==> src/rtl/instr_sequencer.sv <==
// -----------------------------------------------------------------------------
// instr_sequencer
//   Multi-cycle instruction sequencer for the accumulator CPU. Fetches one
//   32-bit word at a time from the instruction port, decodes
//   opcode[31:29] / source[28:27] / dest[26:25] / immediate[24:0], and drives
//   the data-memory, register-file and ALU ports until a HALT is decoded.
//   Register 2'b10 is the accumulator.
//
// Ports
//   clk, rst_n             clock (rising edge), synchronous active-low reset
//   start                  level; launches execution from IDLE
//   Read_PC / Instruction  instruction address / word (combinational read)
//   Op2En, Op2RW           data-memory strobe, 0 = read, 1 = write
//   M_Clear                one-cycle clear strobe for the word at R_W_Addr
//   R_W_Addr, DataWrite    data-memory address / write data
//   DataRead               data-memory read data (combinational)
//   opwrite, reg_write     register write strobe / index
//   data                   register write data
//   src_1, src_2           register read indices
//   data_src_1/2           register read data (combinational)
//   rs, rt, op, rd         ALU operands, ALU opcode, ALU result
//   busy, halted           status: executing / parked in HALT
//   instr_count            retired-instruction counter, wraps
//
// State table
//   state    | meaning
//   ---------+------------------------------------------------------------
//   S_IDLE   | waiting for start
//   S_FETCH  | capture Instruction into IR
//   S_DECODE | dispatch on opcode
//   S_OPRD   | read source register into A
//   S_EXEC   | present A and immediate to the ALU, capture result into R
//   S_MEMRD  | data-memory read strobe, capture DataRead into R
//   S_MEMWR  | data-memory write strobe of A
//   S_CLR    | data-memory clear strobe
//   S_WB     | register write of R
//   S_HALT   | parked until reset
// -----------------------------------------------------------------------------
module instr_sequencer #(
    parameter logic [31:0] START_PC = 32'd0,
    parameter int          DATA_W   = 32,
    parameter int          IMM_W    = 25
) (
    input  logic              clk,
    input  logic              rst_n,
    input  logic              start,
    output logic [31:0]       Read_PC,
    input  logic [31:0]       Instruction,
    output logic              Op2En,
    output logic              Op2RW,
    output logic              M_Clear,
    output logic [31:0]       R_W_Addr,
    output logic [DATA_W-1:0] DataWrite,
    input  logic [DATA_W-1:0] DataRead,
    output logic              opwrite,
    output logic [1:0]        reg_write,
    output logic [1:0]        src_1,
    output logic [1:0]        src_2,
    output logic [DATA_W-1:0] data,
    input  logic [DATA_W-1:0] data_src_1,
    input  logic [DATA_W-1:0] data_src_2,
    output logic [DATA_W-1:0] rs,
    output logic [DATA_W-1:0] rt,
    output logic [3:0]        op,
    input  logic [DATA_W-1:0] rd,
    output logic              busy,
    output logic              halted,
    output logic [15:0]       instr_count
);

    typedef enum logic [3:0] {
        S_IDLE,
        S_FETCH,
        S_DECODE,
        S_OPRD,
        S_EXEC,
        S_MEMRD,
        S_MEMWR,
        S_CLR,
        S_WB,
        S_HALT
    } state_t;

    localparam logic [2:0] OPC_ADD  = 3'b000;
    localparam logic [2:0] OPC_SUB  = 3'b001;
    localparam logic [2:0] OPC_DIV  = 3'b010;
    localparam logic [2:0] OPC_MUL  = 3'b011;
    localparam logic [2:0] OPC_CLR  = 3'b100;
    localparam logic [2:0] OPC_HALT = 3'b101;
    localparam logic [2:0] OPC_LD   = 3'b110;
    localparam logic [2:0] OPC_ST   = 3'b111;

    localparam logic [1:0] ACC_IDX = 2'b10;

    state_t state, state_nx;

    logic [31:0]       ir;
    logic [DATA_W-1:0] a_q;
    logic [DATA_W-1:0] r_q;
    logic [31:0]       pc_q;
    logic [15:0]       count_q;

    // Last driven value of every non-strobe output; outputs fall back to
    // these whenever the current state does not drive them.
    logic              op2rw_q;
    logic [31:0]       addr_q;
    logic [DATA_W-1:0] dwr_q;
    logic [1:0]        reg_write_q;
    logic [1:0]        src_1_q;
    logic [1:0]        src_2_q;
    logic [DATA_W-1:0] data_q;
    logic [DATA_W-1:0] rs_q;
    logic [DATA_W-1:0] rt_q;
    logic [3:0]        op_q;

    logic [2:0]        opc;
    logic [1:0]        fonte_a;
    logic [1:0]        dest;
    logic [DATA_W-1:0] imm_data;
    logic [31:0]       imm_addr;
    logic [3:0]        alu_code;

    logic              retire;
    logic              halt_retire;

    assign opc      = ir[31:29];
    assign fonte_a  = ir[28:27];
    assign dest     = ir[26:25];
    assign imm_data = {{(DATA_W-IMM_W){1'b0}}, ir[IMM_W-1:0]};
    assign imm_addr = {{(32-IMM_W){1'b0}}, ir[IMM_W-1:0]};

    always_comb begin
        alu_code = 4'b0000;
        case (opc)
            OPC_ADD: alu_code = 4'b1000;
            OPC_SUB: alu_code = 4'b0100;
            OPC_DIV: alu_code = 4'b0001;
            OPC_MUL: alu_code = 4'b0010;
            default: alu_code = 4'b0000;
        endcase
    end

    // State register
    always_ff @(posedge clk) begin
        if (!rst_n) begin
            state <= S_IDLE;
        end else begin
            state <= state_nx;
        end
    end

    // Next-state and output decode
    always_comb begin
        state_nx    = state;
        retire      = 1'b0;
        halt_retire = 1'b0;

        Op2En       = 1'b0;
        M_Clear     = 1'b0;
        opwrite     = 1'b0;
        Op2RW       = op2rw_q;
        R_W_Addr    = addr_q;
        DataWrite   = dwr_q;
        reg_write   = reg_write_q;
        src_1       = src_1_q;
        src_2       = src_2_q;
        data        = data_q;
        rs          = rs_q;
        rt          = rt_q;
        op          = op_q;

        case (state)
            S_IDLE: begin
                if (start) begin
                    state_nx = S_FETCH;
                end
            end
            S_FETCH: begin
                state_nx = S_DECODE;
            end
            S_DECODE: begin
                case (opc)
                    OPC_LD:   state_nx = S_MEMRD;
                    OPC_CLR:  state_nx = S_CLR;
                    OPC_HALT: begin
                        state_nx    = S_HALT;
                        halt_retire = 1'b1;
                    end
                    default:  state_nx = S_OPRD;
                endcase
            end
            S_OPRD: begin
                if (opc == OPC_ST) begin
                    src_1    = fonte_a;
                    state_nx = S_MEMWR;
                end else begin
                    src_2    = fonte_a;
                    state_nx = S_EXEC;
                end
            end
            S_EXEC: begin
                rs       = a_q;
                rt       = imm_data;
                op       = alu_code;
                state_nx = S_WB;
            end
            S_MEMRD: begin
                Op2En    = 1'b1;
                Op2RW    = 1'b0;
                R_W_Addr = imm_addr;
                state_nx = S_WB;
            end
            S_MEMWR: begin
                Op2En     = 1'b1;
                Op2RW     = 1'b1;
                R_W_Addr  = imm_addr;
                DataWrite = a_q;
                retire    = 1'b1;
                state_nx  = S_FETCH;
            end
            S_CLR: begin
                M_Clear  = 1'b1;
                R_W_Addr = imm_addr;
                retire   = 1'b1;
                state_nx = S_FETCH;
            end
            S_WB: begin
                opwrite   = 1'b1;
                reg_write = (opc == OPC_LD) ? dest : ACC_IDX;
                data      = r_q;
                retire    = 1'b1;
                state_nx  = S_FETCH;
            end
            S_HALT: begin
                state_nx = S_HALT;
            end
            default: begin
                state_nx = S_IDLE;
            end
        endcase
    end

    // Datapath registers, PC and retire counter
    always_ff @(posedge clk) begin
        if (!rst_n) begin
            ir          <= '0;
            a_q         <= '0;
            r_q         <= '0;
            pc_q        <= START_PC;
            count_q     <= '0;
            op2rw_q     <= 1'b0;
            addr_q      <= '0;
            dwr_q       <= '0;
            reg_write_q <= '0;
            src_1_q     <= '0;
            src_2_q     <= '0;
            data_q      <= '0;
            rs_q        <= '0;
            rt_q        <= '0;
            op_q        <= '0;
        end else begin
            op2rw_q     <= Op2RW;
            addr_q      <= R_W_Addr;
            dwr_q       <= DataWrite;
            reg_write_q <= reg_write;
            src_1_q     <= src_1;
            src_2_q     <= src_2;
            data_q      <= data;
            rs_q        <= rs;
            rt_q        <= rt;
            op_q        <= op;

            case (state)
                S_FETCH: ir  <= Instruction;
                S_OPRD:  a_q <= (opc == OPC_ST) ? data_src_1 : data_src_2;
                S_EXEC:  r_q <= rd;
                S_MEMRD: r_q <= DataRead;
                default: ;
            endcase

            // HALT retires the instruction but leaves the PC on it.
            if (retire) begin
                pc_q    <= pc_q + 32'd1;
                count_q <= count_q + 16'd1;
            end else if (halt_retire) begin
                count_q <= count_q + 16'd1;
            end
        end
    end

    assign Read_PC     = pc_q;
    assign instr_count = count_q;
    assign busy        = (state != S_IDLE) && (state != S_HALT);
    assign halted      = (state == S_HALT);

endmodule

==> config.mk <==
export PLATFORM = ihp-sg13g2
export DESIGN_NAME = instr_sequencer
export DESIGN_NICKNAME = d
export VERILOG_FILES = /design/src/rtl/instr_sequencer.sv
export SDC_FILE = /design/constraint.sdc
export NUM_CORES = 1
export LEC_CHECK = 0
export BUFFER_PORTS_ARGS = -buffer_cell sg13g2_buf_2
export CORE_MARGIN = 25
export CORE_UTILIZATION = 49
export CTS_BUF_LIST = sg13g2_buf_4
export DETAILED_ROUTE_END_ITERATION = 10
export GPL_TIMING_DRIVEN = 0
export PLACE_DENSITY = 0.85
export SLEW_MARGIN = 20
export SYNTH_ARGS = -nofsm -noshare
export SYNTH_HDL_FRONTEND = slang
export SYNTH_SLANG_ARGS = --single-unit
==> constraint.sdc <==
create_clock -name clk -period 1.7 [get_ports clk]
set_input_delay 0.255 -clock clk [delete_from_list [all_inputs] [get_ports clk]]
set_output_delay 0.255 -clock clk [all_outputs]
set_load 0.01 [all_outputs]
Word level (Yosys, flattened, before mapping). Cells that the tools add are included.

Bits in registers: 319. Input port bits: 163. Output and inout bits: 224. Logic and storage cells: 74.

Add/subtract/negate cells: 2. Equal/unequal tests: 18. Muxes and demuxes: 28. Reductions and logical operators: 10.

Operators with widths (number): two-way mux 32 bit (6); one-hot mux 32 bit (2 select lines) (1); adder 32 x 1 -> 32 bit (second input constant) (1); two-way mux 16 bit (2); one-hot mux 4 bit (7 select lines) (1); adder 16 x 1 -> 16 bit (second input constant) (1); == test 4 x 3 -> 1 bit (second input constant) (4); one-hot mux 4 bit (4 select lines) (1); two-way mux 2 bit (7); == test 3 bit (second input constant) (4); one-hot mux 4 bit (3 select lines) (1); == test 4 x 2 -> 1 bit (second input constant) (2); == test 4 bit (second input constant) (2); two-way mux 4 bit (2); == test 3 x 2 -> 1 bit (second input constant) (2); two-way mux 1 bit (6); OR reduction 3 bit (2); == test 4 x 1 -> 1 bit (second input constant) (1); zero test 4 bit (1); inequality test 4 bit (second input constant) (1); nonzero test 2 bit (2); nonzero test 4 bit (1); OR reduction 2 bit (2); == test 3 x 1 -> 1 bit (second input constant) (1); 4 further kinds (4).

Longest topological paths before layout. Gate-level depths: netlist of run 1.

Depth after elaboration: 5. Mapped depth: 9. Mapped depth without buffers: 5.

Worst setup path after synthesis of run 1. OpenSTA, ideal clock, no wires.

Path type: flip-flop to flip-flop. Start point: reg pc_q[13] (netlist: Read_PC[13]). End point: reg pc_q[30] (netlist: Read_PC[30]). Setup time: 118 ps. Arrival: 1115 ps. Data required time: 1582 ps. Slack: 468 ps. Stages on the path, launching flop included: 7. Path buffers: 1. Clock period less this slack: 1232 ps. Path through: dfrbpq_1 nand4_1 nor4_2 and3_1 buf_4 nand4_1 mux2_1.

Word-level cells in the longest chain between the ends: 1.

RTL lines: start, declared (line 100) `logic [31:0] pc_q;`; start signal, assigned (line 283) `pc_q <= pc_q + 32'd1;`; adder 32 x 1 -> 32 bit (line 283).

Every way passes these cells. A chain may end at the register's enable or synchronous reset.

Worst setup path in the final report of run 1.
Start point: reg state[2]. End point: out DataWrite[18].

Word-level cells in the longest chain between the ends: 2.

RTL lines: start, declared (line 95) `state_t state, state_nx;`; start signal, assigned (line 148) `state <= state_nx;`; == test 4 x 3 -> 1 bit (line 172) `case (state)`; two-way mux 32 bit (line 172); end, declared (line 53) `output logic [DATA_W-1:0] DataWrite,`.

Every way passes these cells.

==> reports/qor.csv, run 1 <==
stage,metric,value,unit
run_status,status,"finished, violations left",
run_status,failing checks,setup timing,
floorplan,# IOs,387,
critical_path,CP cell instances,"buf_8, nor2b_2, buf_1, nand2_2, buf_8, buf_8, buf_16, mux2_1, buf_2",
cts,Clock Latency Late Sink,0.42,ns
critical_path,"most used cell, CP",buf_8,
cts,root buf cell,buf_4,
cts,CTS tree,done,
floorplan,die area,82000,sq um
cts,clk sinks,319,
floorplan,row cnt,62,
power_and_ir_drop,worst ir drop on vdd,10800,uV
sta,Tcrit/Tclk final,104,%
layout,fillers,2370,
yosys,ranking of synthesized cells by area,"dfrbpq_1, mux2_1, and2_1",
critical_path,startpoint types,flop,
placement,GP Congestion,0.598,
layout,Area growth syn-to-layout,43.3,%
placement,Buffers on Ports,385,
critical_path,WP data required,1.44,ns
sta,Setup-failing EPs final,88,
routing,starting DRC count in detailed routing,930,
worst_hold_path,Hold/Removal Path Class,in -> reg,
layout,Ant. Diodes,0,
routing,# DRC,0,
routing,first-pass detailed-route iteration total,5,
yosys,Post-Synthesis Cells,1401,
sta,max-fanout violation count,0,
sta,"Slew Viols, Final",0,
layout,"Cell Count, Final, Fillers Out",2537,
floorplan,Die Y,286,um
cts,TritonCTS Buffers,64,
sta,Slew @ Worst Pin,0.387,ns
routing,Post-DRT Antenna Nets,0,
critical_path,Critical path origin,state[2],
critical_path,Crit. End Element,primary output,
yosys,Seq cells post-synth,319,
floorplan,Tap Cells,0,
sta,Final min period,1.77,ns
sta,FMAX,0.566,GHz
sta,RSZ-0062 raised after global routing,yes,
power_and_ir_drop,pwr dens,381,nW/um^2
yosys,most frequent cell after synthesis,dfrbpq_1,
global_route,GRT Residual Overflow,0,
layout,Total Nets Final,2665,
cts,CTS H-tree depth,3,
layout,Storage cell area,15600,sq um
routing,Via density,5.45,
global_route,all-layer global routing usage,11.7,%
placement,placed insts,2193,
yosys,top-area cell type share of the netlist area,57.1,%
global_route,initial antenna violation count,0,
power_and_ir_drop,P_leak,1310,nW
sta,relative slew slack,84.6,%
routing,via count,13800,
critical_path,Worst path max stage delay,0.22,ns
yosys,Post-synth top cells,"dfrbpq_1, and2_1, mux2_1",
cts,Max Root-Sink Buffers,3,
sta,"Hold Vio Cnt, Final",0,
yosys,Yosys top cell by area,dfrbpq_1,
yosys,Post-Syn Area,27400,sq um
global_route,vias in the first global route,13500,
sta,setup TNS,-2.05,ns
worst_hold_path,HP Start,Instruction[13],
critical_path,r2r setup slk,0.02,ns
floorplan,Starting Density,49.6,%
sta,setup ws final,-0.0666,ns
cts,"CTS clk-pin slew, worst paths",0.05,ns
floorplan,total core area,55200,sq um
critical_path,critical-path maximum fanout,8,
yosys,Main synth FF type,dfrbpq_1,
placement,post-detail-place hpwl,58700,um
routing,final WL,79000,um
sta,Worst Skew,0.0348,ns
layout,layout cell share with drive strength beyond 1,24.7,%
critical_path,Critical R2R Launch,state[2],
yosys,"Avg Cell Area, Syn",19.5,sq um
routing,WL/cell,31.1,um
flow_run,max-cap violations,0,
cts,cts hold-fix bufs,0,
yosys,Yosys Warn Count,1,
yosys,Netlist cell types,36,
yosys,sequential area share after synthesis,57.1,%
floorplan,Die W,286,um
critical_path,slowest cell on the critical path,dfrbpq_2,
critical_path,worst setup path class,reg -> out,
global_route,largest net degree at the start of global routing,11,
critical_path,Critical Path AT,1.51,ns
layout,Multi-input gate area,10700,sq um
global_route,global-route wire length before repair,108000,um
[flip-flops by register name, summed over array words and instances (netlist names), 32 cells and up]
| register | cells |
|---|---|
| data_q | 32 |
| rs_q | 32 |
| a_q | 32 |
| ir | 32 |
| dwr_q | 32 |
| rt_q | 32 |
| addr_q | 32 |
| Read_PC | 32 |
| r_q | 32 |
[critical path, delay by kind of cell, from the launching register on]
kind | cells | cell delay [ns]
flops | 1 | 0.22
simple gates | 2 | 0.18
mux | 1 | 0.16
buf+inv | 6 | 0.55
[cells by family (layout without fill, tap and decap cells)]
family / count (synthesis) / after routing / share of synthesized area, %
AOI/OAI and AO/OA: 138 / 138 / 4.73
other: 1 / 319 / 0.0265
xor gates and xnor gates: 20 / 20 / 1.06
DFF: 319 / 319 / 57.1
muxes: 217 / 217 / 14.4
buffers and inverters: 133 / 951 / 4.17
and+or+nand+nor: 573 / 573 / 18.6
[per-layer routing]
metal   wire (um)  track usage (%)
Metal5         13                0
Metal4       3100            0.236
Metal3      32200             17.4
Metal2      43700             30.5
[final timing paths]
check | endpoint | cells after the start
min | ir[13] | 3
max | DataWrite[18] | 9
max reg2reg | addr_q[29] | 18
min reg2reg | rt_q[29] | 1
[through the flow]
step / power, mW / instance area [sq um] / worst slack [ns] / hold WS, ns / util, %
4_1_cts: 14.9 / 37600 / -0.0690 / 0.0812 / 68.0
6_report: 15.0 / 39200 / -0.0666 / 0.110 / 71.0
2_1_floorplan: 11.1 / 29700 / 0.468 / 0.253 / -
5_1_grt: 15.3 / 39200 / -0.186 / 0.0545 / 71.0
3_3_place_gp: 11.4 / 33200 / 0.250 / 0.263 / 60.1
3_5_place_dp: 11.5 / 33800 / -0.479 / 0.263 / 61.2
[repair_timing]
| action | CTS | global route |
|---|---|---|
| endpoints found under the setup margin | 290 | 249 |
| setup buffers | 147 | 113 |
| pin swaps | 15 | 21 |
| resized for setup | 183 | 114 |
[power by group]
group | internal [mW] | switching [mW] | total (mW)
Clock | 1.49 | 1.93 | 3.43
Combinational | 0.572 | 0.603 | 1.17
Sequential | 10.3 | 0.0707 | 10.4
[placed cells by master, fill, tap and decap left out, types with 4 or more instances in the layout]
cell,n
xor2_1,9
inv_1,42
mux2_2,10
buf_16,36
nand2b_1,5
buf_2,386
a22oi_1,4
nor3_1,33
a21oi_1,66
nor4_2,5
inv_2,9
o21ai_1,58
nor2_1,96
mux2_1,207
nand2_2,7
dfrbpq_2,6
nor2_2,4
xnor2_1,11
a21o_1,8
inv_4,4
dfrbpq_1,313
nand3_1,52
buf_4,84
buf_8,64
or3_1,16
and3_1,9
and2_1,226
buf_1,325
tiehi,319
nand2_1,78
nand4_1,22
[area by class of cell]
type | instances | share of cell area [%]
Buffer | 102 | 3.57
Tie cell | 319 | 5.90
Multi-Input combinational cell | 948 | 27.3
Clock buffer | 65 | 2.40
Timing Repair Buffer | 728 | 20.1
Sequential cell | 319 | 39.9
Inverter | 20 | 0.314
Clock inverter | 36 | 0.592
Power figures use the tool's default switching activity.
==> run 2, diff against run 1 <==
--- a/config.mk
+++ b/config.mk
@@ -12,6 +12,7 @@
 export DETAILED_ROUTE_END_ITERATION = 10
 export GPL_TIMING_DRIVEN = 0
 export PLACE_DENSITY = 0.85
+export SKIP_LAST_GASP = 1
 export SLEW_MARGIN = 20
 export SYNTH_ARGS = -nofsm -noshare
 export SYNTH_HDL_FRONTEND = slang
==> run 2 against run 1 <==
  * Clock skew shrank 0.0042 ns
  * Via count grew 0.21%
  * Critical path type unchanged
  * Critical path depth is the same
  * Core utilization is essentially flat
  * Largest power group unchanged
  * Total power is essentially flat
  * Largest cell class unchanged
  * The flow still finishes with violations (setup timing)
  * Sequential cell count is the same
  * Highest routed layer is now Metal4
==> reports/qor.csv, run 2 (synthesis gave the netlist of run 1 again) <==
stage,metric,value,unit
cts,TritonCTS Buffers,64,
layout,"most common cell after layout, fill and taps aside",buf_2,
flow_run,max-cap violations,0,
layout,fillers,2361,
routing,Post-DRT Antenna Nets,0,
floorplan,Die W,286,um
routing,via count,13900,
sta,"Hold Vio Cnt, Final",0,
power_and_ir_drop,total power after layout,15.0,mW
sta,RSZ-0062 raised after global routing,yes,
cts,root buf cell,buf_4,
routing,DR WL Metal4,3720,um
cts,"CTS clk-pin slew, worst paths",0.05,ns
critical_path,r2r setup slk,-0.03,ns
sta,setup ws final,-0.0770,ns
layout,most frequent cells in the layout,"buf_2, buf_1, tiehi, dfrbpq_1, and2_1",
sta,"Slew Viols, Final",0,
sta,FMAX,0.563,GHz
power_and_ir_drop,pwr dens,381,nW/um^2
run_status,status,"finished, violations left",
sta,max-fanout violation count,0,
cts,CTS tree,done,
placement,placed insts,2193,
critical_path,Crit. End Element,primary output,
layout,Total Nets Final,2658,
power_and_ir_drop,P_leak,1310,nW
critical_path,worst setup path class,reg -> out,
layout,"Cell Count, Final, Fillers Out",2530,
critical_path,critical-path maximum fanout,8,
global_route,GRT Residual Overflow,0,
critical_path,reg2reg path depth,18,
layout,Ant. Diodes,0,
routing,Via density,5.48,
floorplan,Starting Density,49.6,%
floorplan,die area,82000,sq um
routing,first-pass detailed-route iteration total,5,
routing,Metal3 WL,32300,um
global_route,initial antenna violation count,0,
global_route,all-layer global routing usage,11.7,%
routing,starting DRC count in detailed routing,1067,
floorplan,Tap Cells,0,
cts,Clock Latency Late Sink,0.42,ns
worst_hold_path,Hold/Removal Path Class,in -> reg,
placement,GP Congestion,0.598,
run_status,failing checks,setup timing,
global_route,largest net degree at the start of global routing,11,
critical_path,startpoint types,flop,
cts,clk sinks,319,
layout,layout cell share with drive strength beyond 1,24.5,%
cts,CTS H-tree depth,3,
sta,Setup-failing EPs final,107,
floorplan,total core area,55200,sq um
critical_path,WP data required,1.44,ns
sta,Worst Skew,0.0306,ns
placement,Buffers on Ports,385,
cts,Max Root-Sink Buffers,3,
global_route,vias in the first global route,13500,
sta,relative slew slack,85.7,%
critical_path,critical path endpoint,DataWrite[22],
placement,post-detail-place hpwl,58700,um
sta,Final min period,1.78,ns
routing,final WL,80100,um
sta,Slew @ Worst Pin,0.358,ns
cts,cts hold-fix bufs,0,
critical_path,Critical path origin,state[2],
floorplan,row cnt,62,
floorplan,# IOs,387,
sta,Tcrit/Tclk final,105,%
critical_path,Critical Path AT,1.52,ns
floorplan,Die Y,286,um
critical_path,Critical R2R Capture,addr_q[29],
layout,Area growth syn-to-layout,43.4,%
global_route,global-route wire length before repair,108000,um
routing,wl on Metal2,44000,um
routing,# DRC,0,
routing,WL/cell,31.6,um
power_and_ir_drop,worst ir drop on vdd,7830,uV
critical_path,Critical R2R Launch,state[2],
==> run 2: where the power goes <==
group	internal [mW]	total, mW	switching [mW]
clock network	1.49	3.42	1.93
registers	10.3	10.4	0.0727
logic	0.568	1.17	0.605
total	12.4	15.0	2.61
==> run 2: worst min path at each step <==
stage	depth (start not counted)	end	from	slack [ns]
floorplan	1	rt_q[25]	rt_q[25]	0.25
global placement	1	rt_q[30]	rt_q[30]	0.26
detailed placement	1	rt_q[31]	rt_q[31]	0.26
CTS	3	ir[13]	Instruction[13]	0.08
global route	3	ir[9]	Instruction[9]	0.05
finish	3	ir[13]	Instruction[13]	0.11
==> run 2: final cells by class <==
type	count	area, sq um	area share [%]
Multi-Input combinational cell	948	10700	27.2
Inverter	20	123	0.314
Sequential cell	319	15600	39.8
Buffer	102	1420	3.63
Timing Repair Buffer	721	7890	20.1
Clock inverter	36	232	0.591
Tie cell	319	2320	5.90
Clock buffer	65	943	2.40
==> run 2: per-stage QoR <==
stage	TNS (ns)	setup slack [ns]	utilization, %	hold WS (ns)	cell area (sq um)
2_1_floorplan	0	0.468	-	0.253	29700
3_3_place_gp	0	0.250	60.1	0.263	33200
3_5_place_dp	-29.62	-0.479	61.2	0.263	33800
4_1_cts	-1.75	-0.0690	67.7	0.0812	37400
5_1_grt	-20.22	-0.217	71.1	0.0542	39300
6_report	-3.50	-0.0770	71.1	0.108	39300
==> run 2: what timing repair did <==
action | 4_1_cts | 5_1_grt
resized for setup | 171 | 121
setup endpoints to repair | 290 | 250
setup buffers | 147 | 107
pin swaps | 14 | 19
==> run 2: critical path, cell delays in order (launching register included) <==
cell,delay (ns)
dfrbpq_2,0.22
buf_8,0.08
nor2b_2,0.12
buf_1,0.09
nand2_2,0.06
buf_8,0.10
buf_8,0.09
buf_16,0.08
mux2_1,0.16
buf_2,0.12
==> run 2: metal layers <==
layer | GRT usage, % | share of wire, %
Metal2 | 30.5 | 55
Metal3 | 17.4 | 40
Metal4 | 0.268 | 4.6
Metal5 | 0 | 0
==> run 3, diff against run 2 <==
--- a/config.mk
+++ b/config.mk
@@ -6,12 +6,16 @@
 export NUM_CORES = 1
 export LEC_CHECK = 0
 export BUFFER_PORTS_ARGS = -buffer_cell sg13g2_buf_2
+export CELL_PAD_IN_SITES_DETAIL_PLACEMENT = 1
+export CELL_PAD_IN_SITES_GLOBAL_PLACEMENT = 1
 export CORE_MARGIN = 25
-export CORE_UTILIZATION = 49
+export CORE_UTILIZATION = 45
 export CTS_BUF_LIST = sg13g2_buf_4
+export CTS_CLUSTER_SIZE = 5
 export DETAILED_ROUTE_END_ITERATION = 10
 export GPL_TIMING_DRIVEN = 0
-export PLACE_DENSITY = 0.85
+export PLACE_DENSITY = 0.94
+export SETUP_SLACK_MARGIN = 0.5
 export SKIP_LAST_GASP = 1
 export SLEW_MARGIN = 20
 export SYNTH_ARGS = -nofsm -noshare
==> run 3 against run 2 <==
  * Via count increased by 16%
  * The run ends with fanout limit, setup timing unresolved
  * Sequential power about the same
  * Critical path depth increased by 13
  * Sequential share of layout area decreased by 2.5 points
  * Worst setup slack got worse by 0.26 ns
  * Core utilization decreased by 0.58 points
  * Total power increased by 8.8%
  * Sequential cell count unchanged
==> reports/qor.csv, run 3 (synthesis gave the netlist of run 1 again) <==
stage,metric,value,unit
power_and_ir_drop,pwr dens,388,nW/um^2
floorplan,Starting Density,46.0,%
sta,setup TNS,-27.17,ns
sta,relative slew slack,85.0,%
sta,RSZ-0062 raised after global routing,yes,
critical_path,worst setup path class,reg -> reg,
worst_hold_path,HP Start,Instruction[29],
floorplan,Die W,297,um
cts,Max Root-Sink Buffers,3,
sta,max-fanout violation count,1,
sta,setup ws final,-0.338,ns
layout,fin area,41900,sq um
routing,Via density,6.13,
power_and_ir_drop,worst ir drop on vdd,6840,uV
routing,wl on Metal2,59900,um
routing,WL/cell,41.0,um
sta,hold slack,0.0759,ns
placement,DP Area,33800,sq um
sta,Final min period,2.04,ns
run_status,failing checks,"fanout limit, setup timing",
power_and_ir_drop,P_leak,1140,nW
layout,"most common cell after layout, fill and taps aside",buf_1,
cts,root buf cell,buf_4,
placement,placed insts,2193,
cts,cts hold-fix bufs,0,
layout,Total Nets Final,2771,
cts,CTS H-tree depth,4,
sta,Tcrit/Tclk final,120,%
routing,via count,16100,
routing,Metal3 WL,39400,um
cts,"CTS clk-pin slew, worst paths",0.05,ns
routing,final WL,108000,um
floorplan,# IOs,387,
layout,Area growth syn-to-layout,53.1,%
placement,post-detail-place hpwl,64600,um
flow_run,max-cap violations,0,
critical_path,Critical R2R Launch,state[1],
cts,TritonCTS Buffers,82,
worst_hold_path,Hold/Removal Path Class,in -> reg,
layout,Ant. Diodes,0,
placement,Setup WS pre-CTS,-0.421,ns
sta,FMAX,0.491,GHz
global_route,vias in the first global route,15100,
layout,fillers,3600,
cts,clk sinks,319,
placement,Buffers on Ports,385,
sta,Setup-failing EPs final,202,
global_route,GRT Residual Overflow,0,
routing,# DRC,0,
critical_path,WP data required,2.02,ns
floorplan,total core area,59500,sq um
critical_path,Critical path origin,state[1],
critical_path,Crit. End Element,flop,
global_route,global-route wire length before repair,131000,um
global_route,largest net degree at the start of global routing,17,
floorplan,row cnt,64,
routing,starting DRC count in detailed routing,1462,
layout,final core occ,70.5,%
cts,CTS tree,done,
layout,Multi-input gate area,10800,sq um
sta,"Slew Viols, Final",0,
cts,Clock Latency Late Sink,0.45,ns
critical_path,critical-path maximum fanout,4,
floorplan,die area,88000,sq um
global_route,initial antenna violation count,1,
floorplan,Tap Cells,0,
run_status,status,"finished, violations left",
sta,"Hold Vio Cnt, Final",0,
routing,DR WL Metal4,8580,um
layout,"Cell Count, Final, Fillers Out",2631,
placement,GP Congestion,0.571,
routing,Post-DRT Antenna Nets,0,
global_route,all-layer global routing usage,13.3,%
routing,first-pass detailed-route iteration total,5,
layout,most frequent cells in the layout,"buf_1, buf_2, tiehi, dfrbpq_1, and2_1",
floorplan,Die Y,297,um
critical_path,Critical Path AT,2.36,ns
sta,Slew @ Worst Pin,0.376,ns
sta,Worst Skew,0.0261,ns
layout,Storage cell area,15600,sq um
critical_path,startpoint types,flop,
power_and_ir_drop,total power after layout,16.3,mW
layout,layout cell share with drive strength beyond 1,26.9,%
-- run 3: cell types whose count changed in the layout (fill, tap and decap cells not counted), sizes merged --
cell  change
buf     +127
inv      -26
-- run 3: final cells by class --
cell class,count,area share (%)
inverter,20,0.303
buffer,113,4.66
clock inverter,10,0.134
tie,319,5.52
multi-input combinational,948,25.7
sequential,319,37.3
timing repair buffer,805,23.0
clock buffer,97,3.36
-- run 3: power breakdown --
| group | switching [mW] | internal (mW) |
|---|---|---|
| clock network | 2.29 | 2.10 |
| logic | 0.754 | 0.753 |
| registers | 0.0825 | 10.3 |
-- run 3: worst max-delay path: stages, from the launching register on --
cell and delay, ns:
dfrbpq_2 0.20, buf_8 0.08, buf_16 0.07, nor2_2 0.07, buf_1 0.09, buf_2 0.08
buf_8 0.07, buf_16 0.06, nand2_2 0.06, buf_8 0.09, o21ai_1 0.13, buf_1 0.10
buf_1 0.07, buf_1 0.07, buf_1 0.07, buf_1 0.07, buf_1 0.08, buf_2 0.08
buf_2 0.07, buf_1 0.07, buf_1 0.08, buf_2 0.08, a21oi_2 0.06
-- run 3: final timing paths --
check,endpoint,slack (ns),depth (start not counted)
worst max-delay path,op2rw_q,-0.34,22
worst min-delay path,ir[29],0.08,3
worst max register to register,op2rw_q,-0.34,22
worst min register to register,rt_q[30],0.27,1
-- run 3: repair_timing --
item                       in CTS  in global routing
setup buffers                 178                152
setup endpoints to repair     488                488
pin swaps                      19                 26
gates resized for setup       258                178
-- run 3: metal layers --
metal / global-route usage, % / up-vias / share of wire (%)
Metal1: - / 7110 / -
Metal2: 36.4 / 8129 / 56
Metal3: 18.1 / 891 / 36
Metal4: 0.780 / 6 / 7.9
Metal5: 0 / - / 0.043
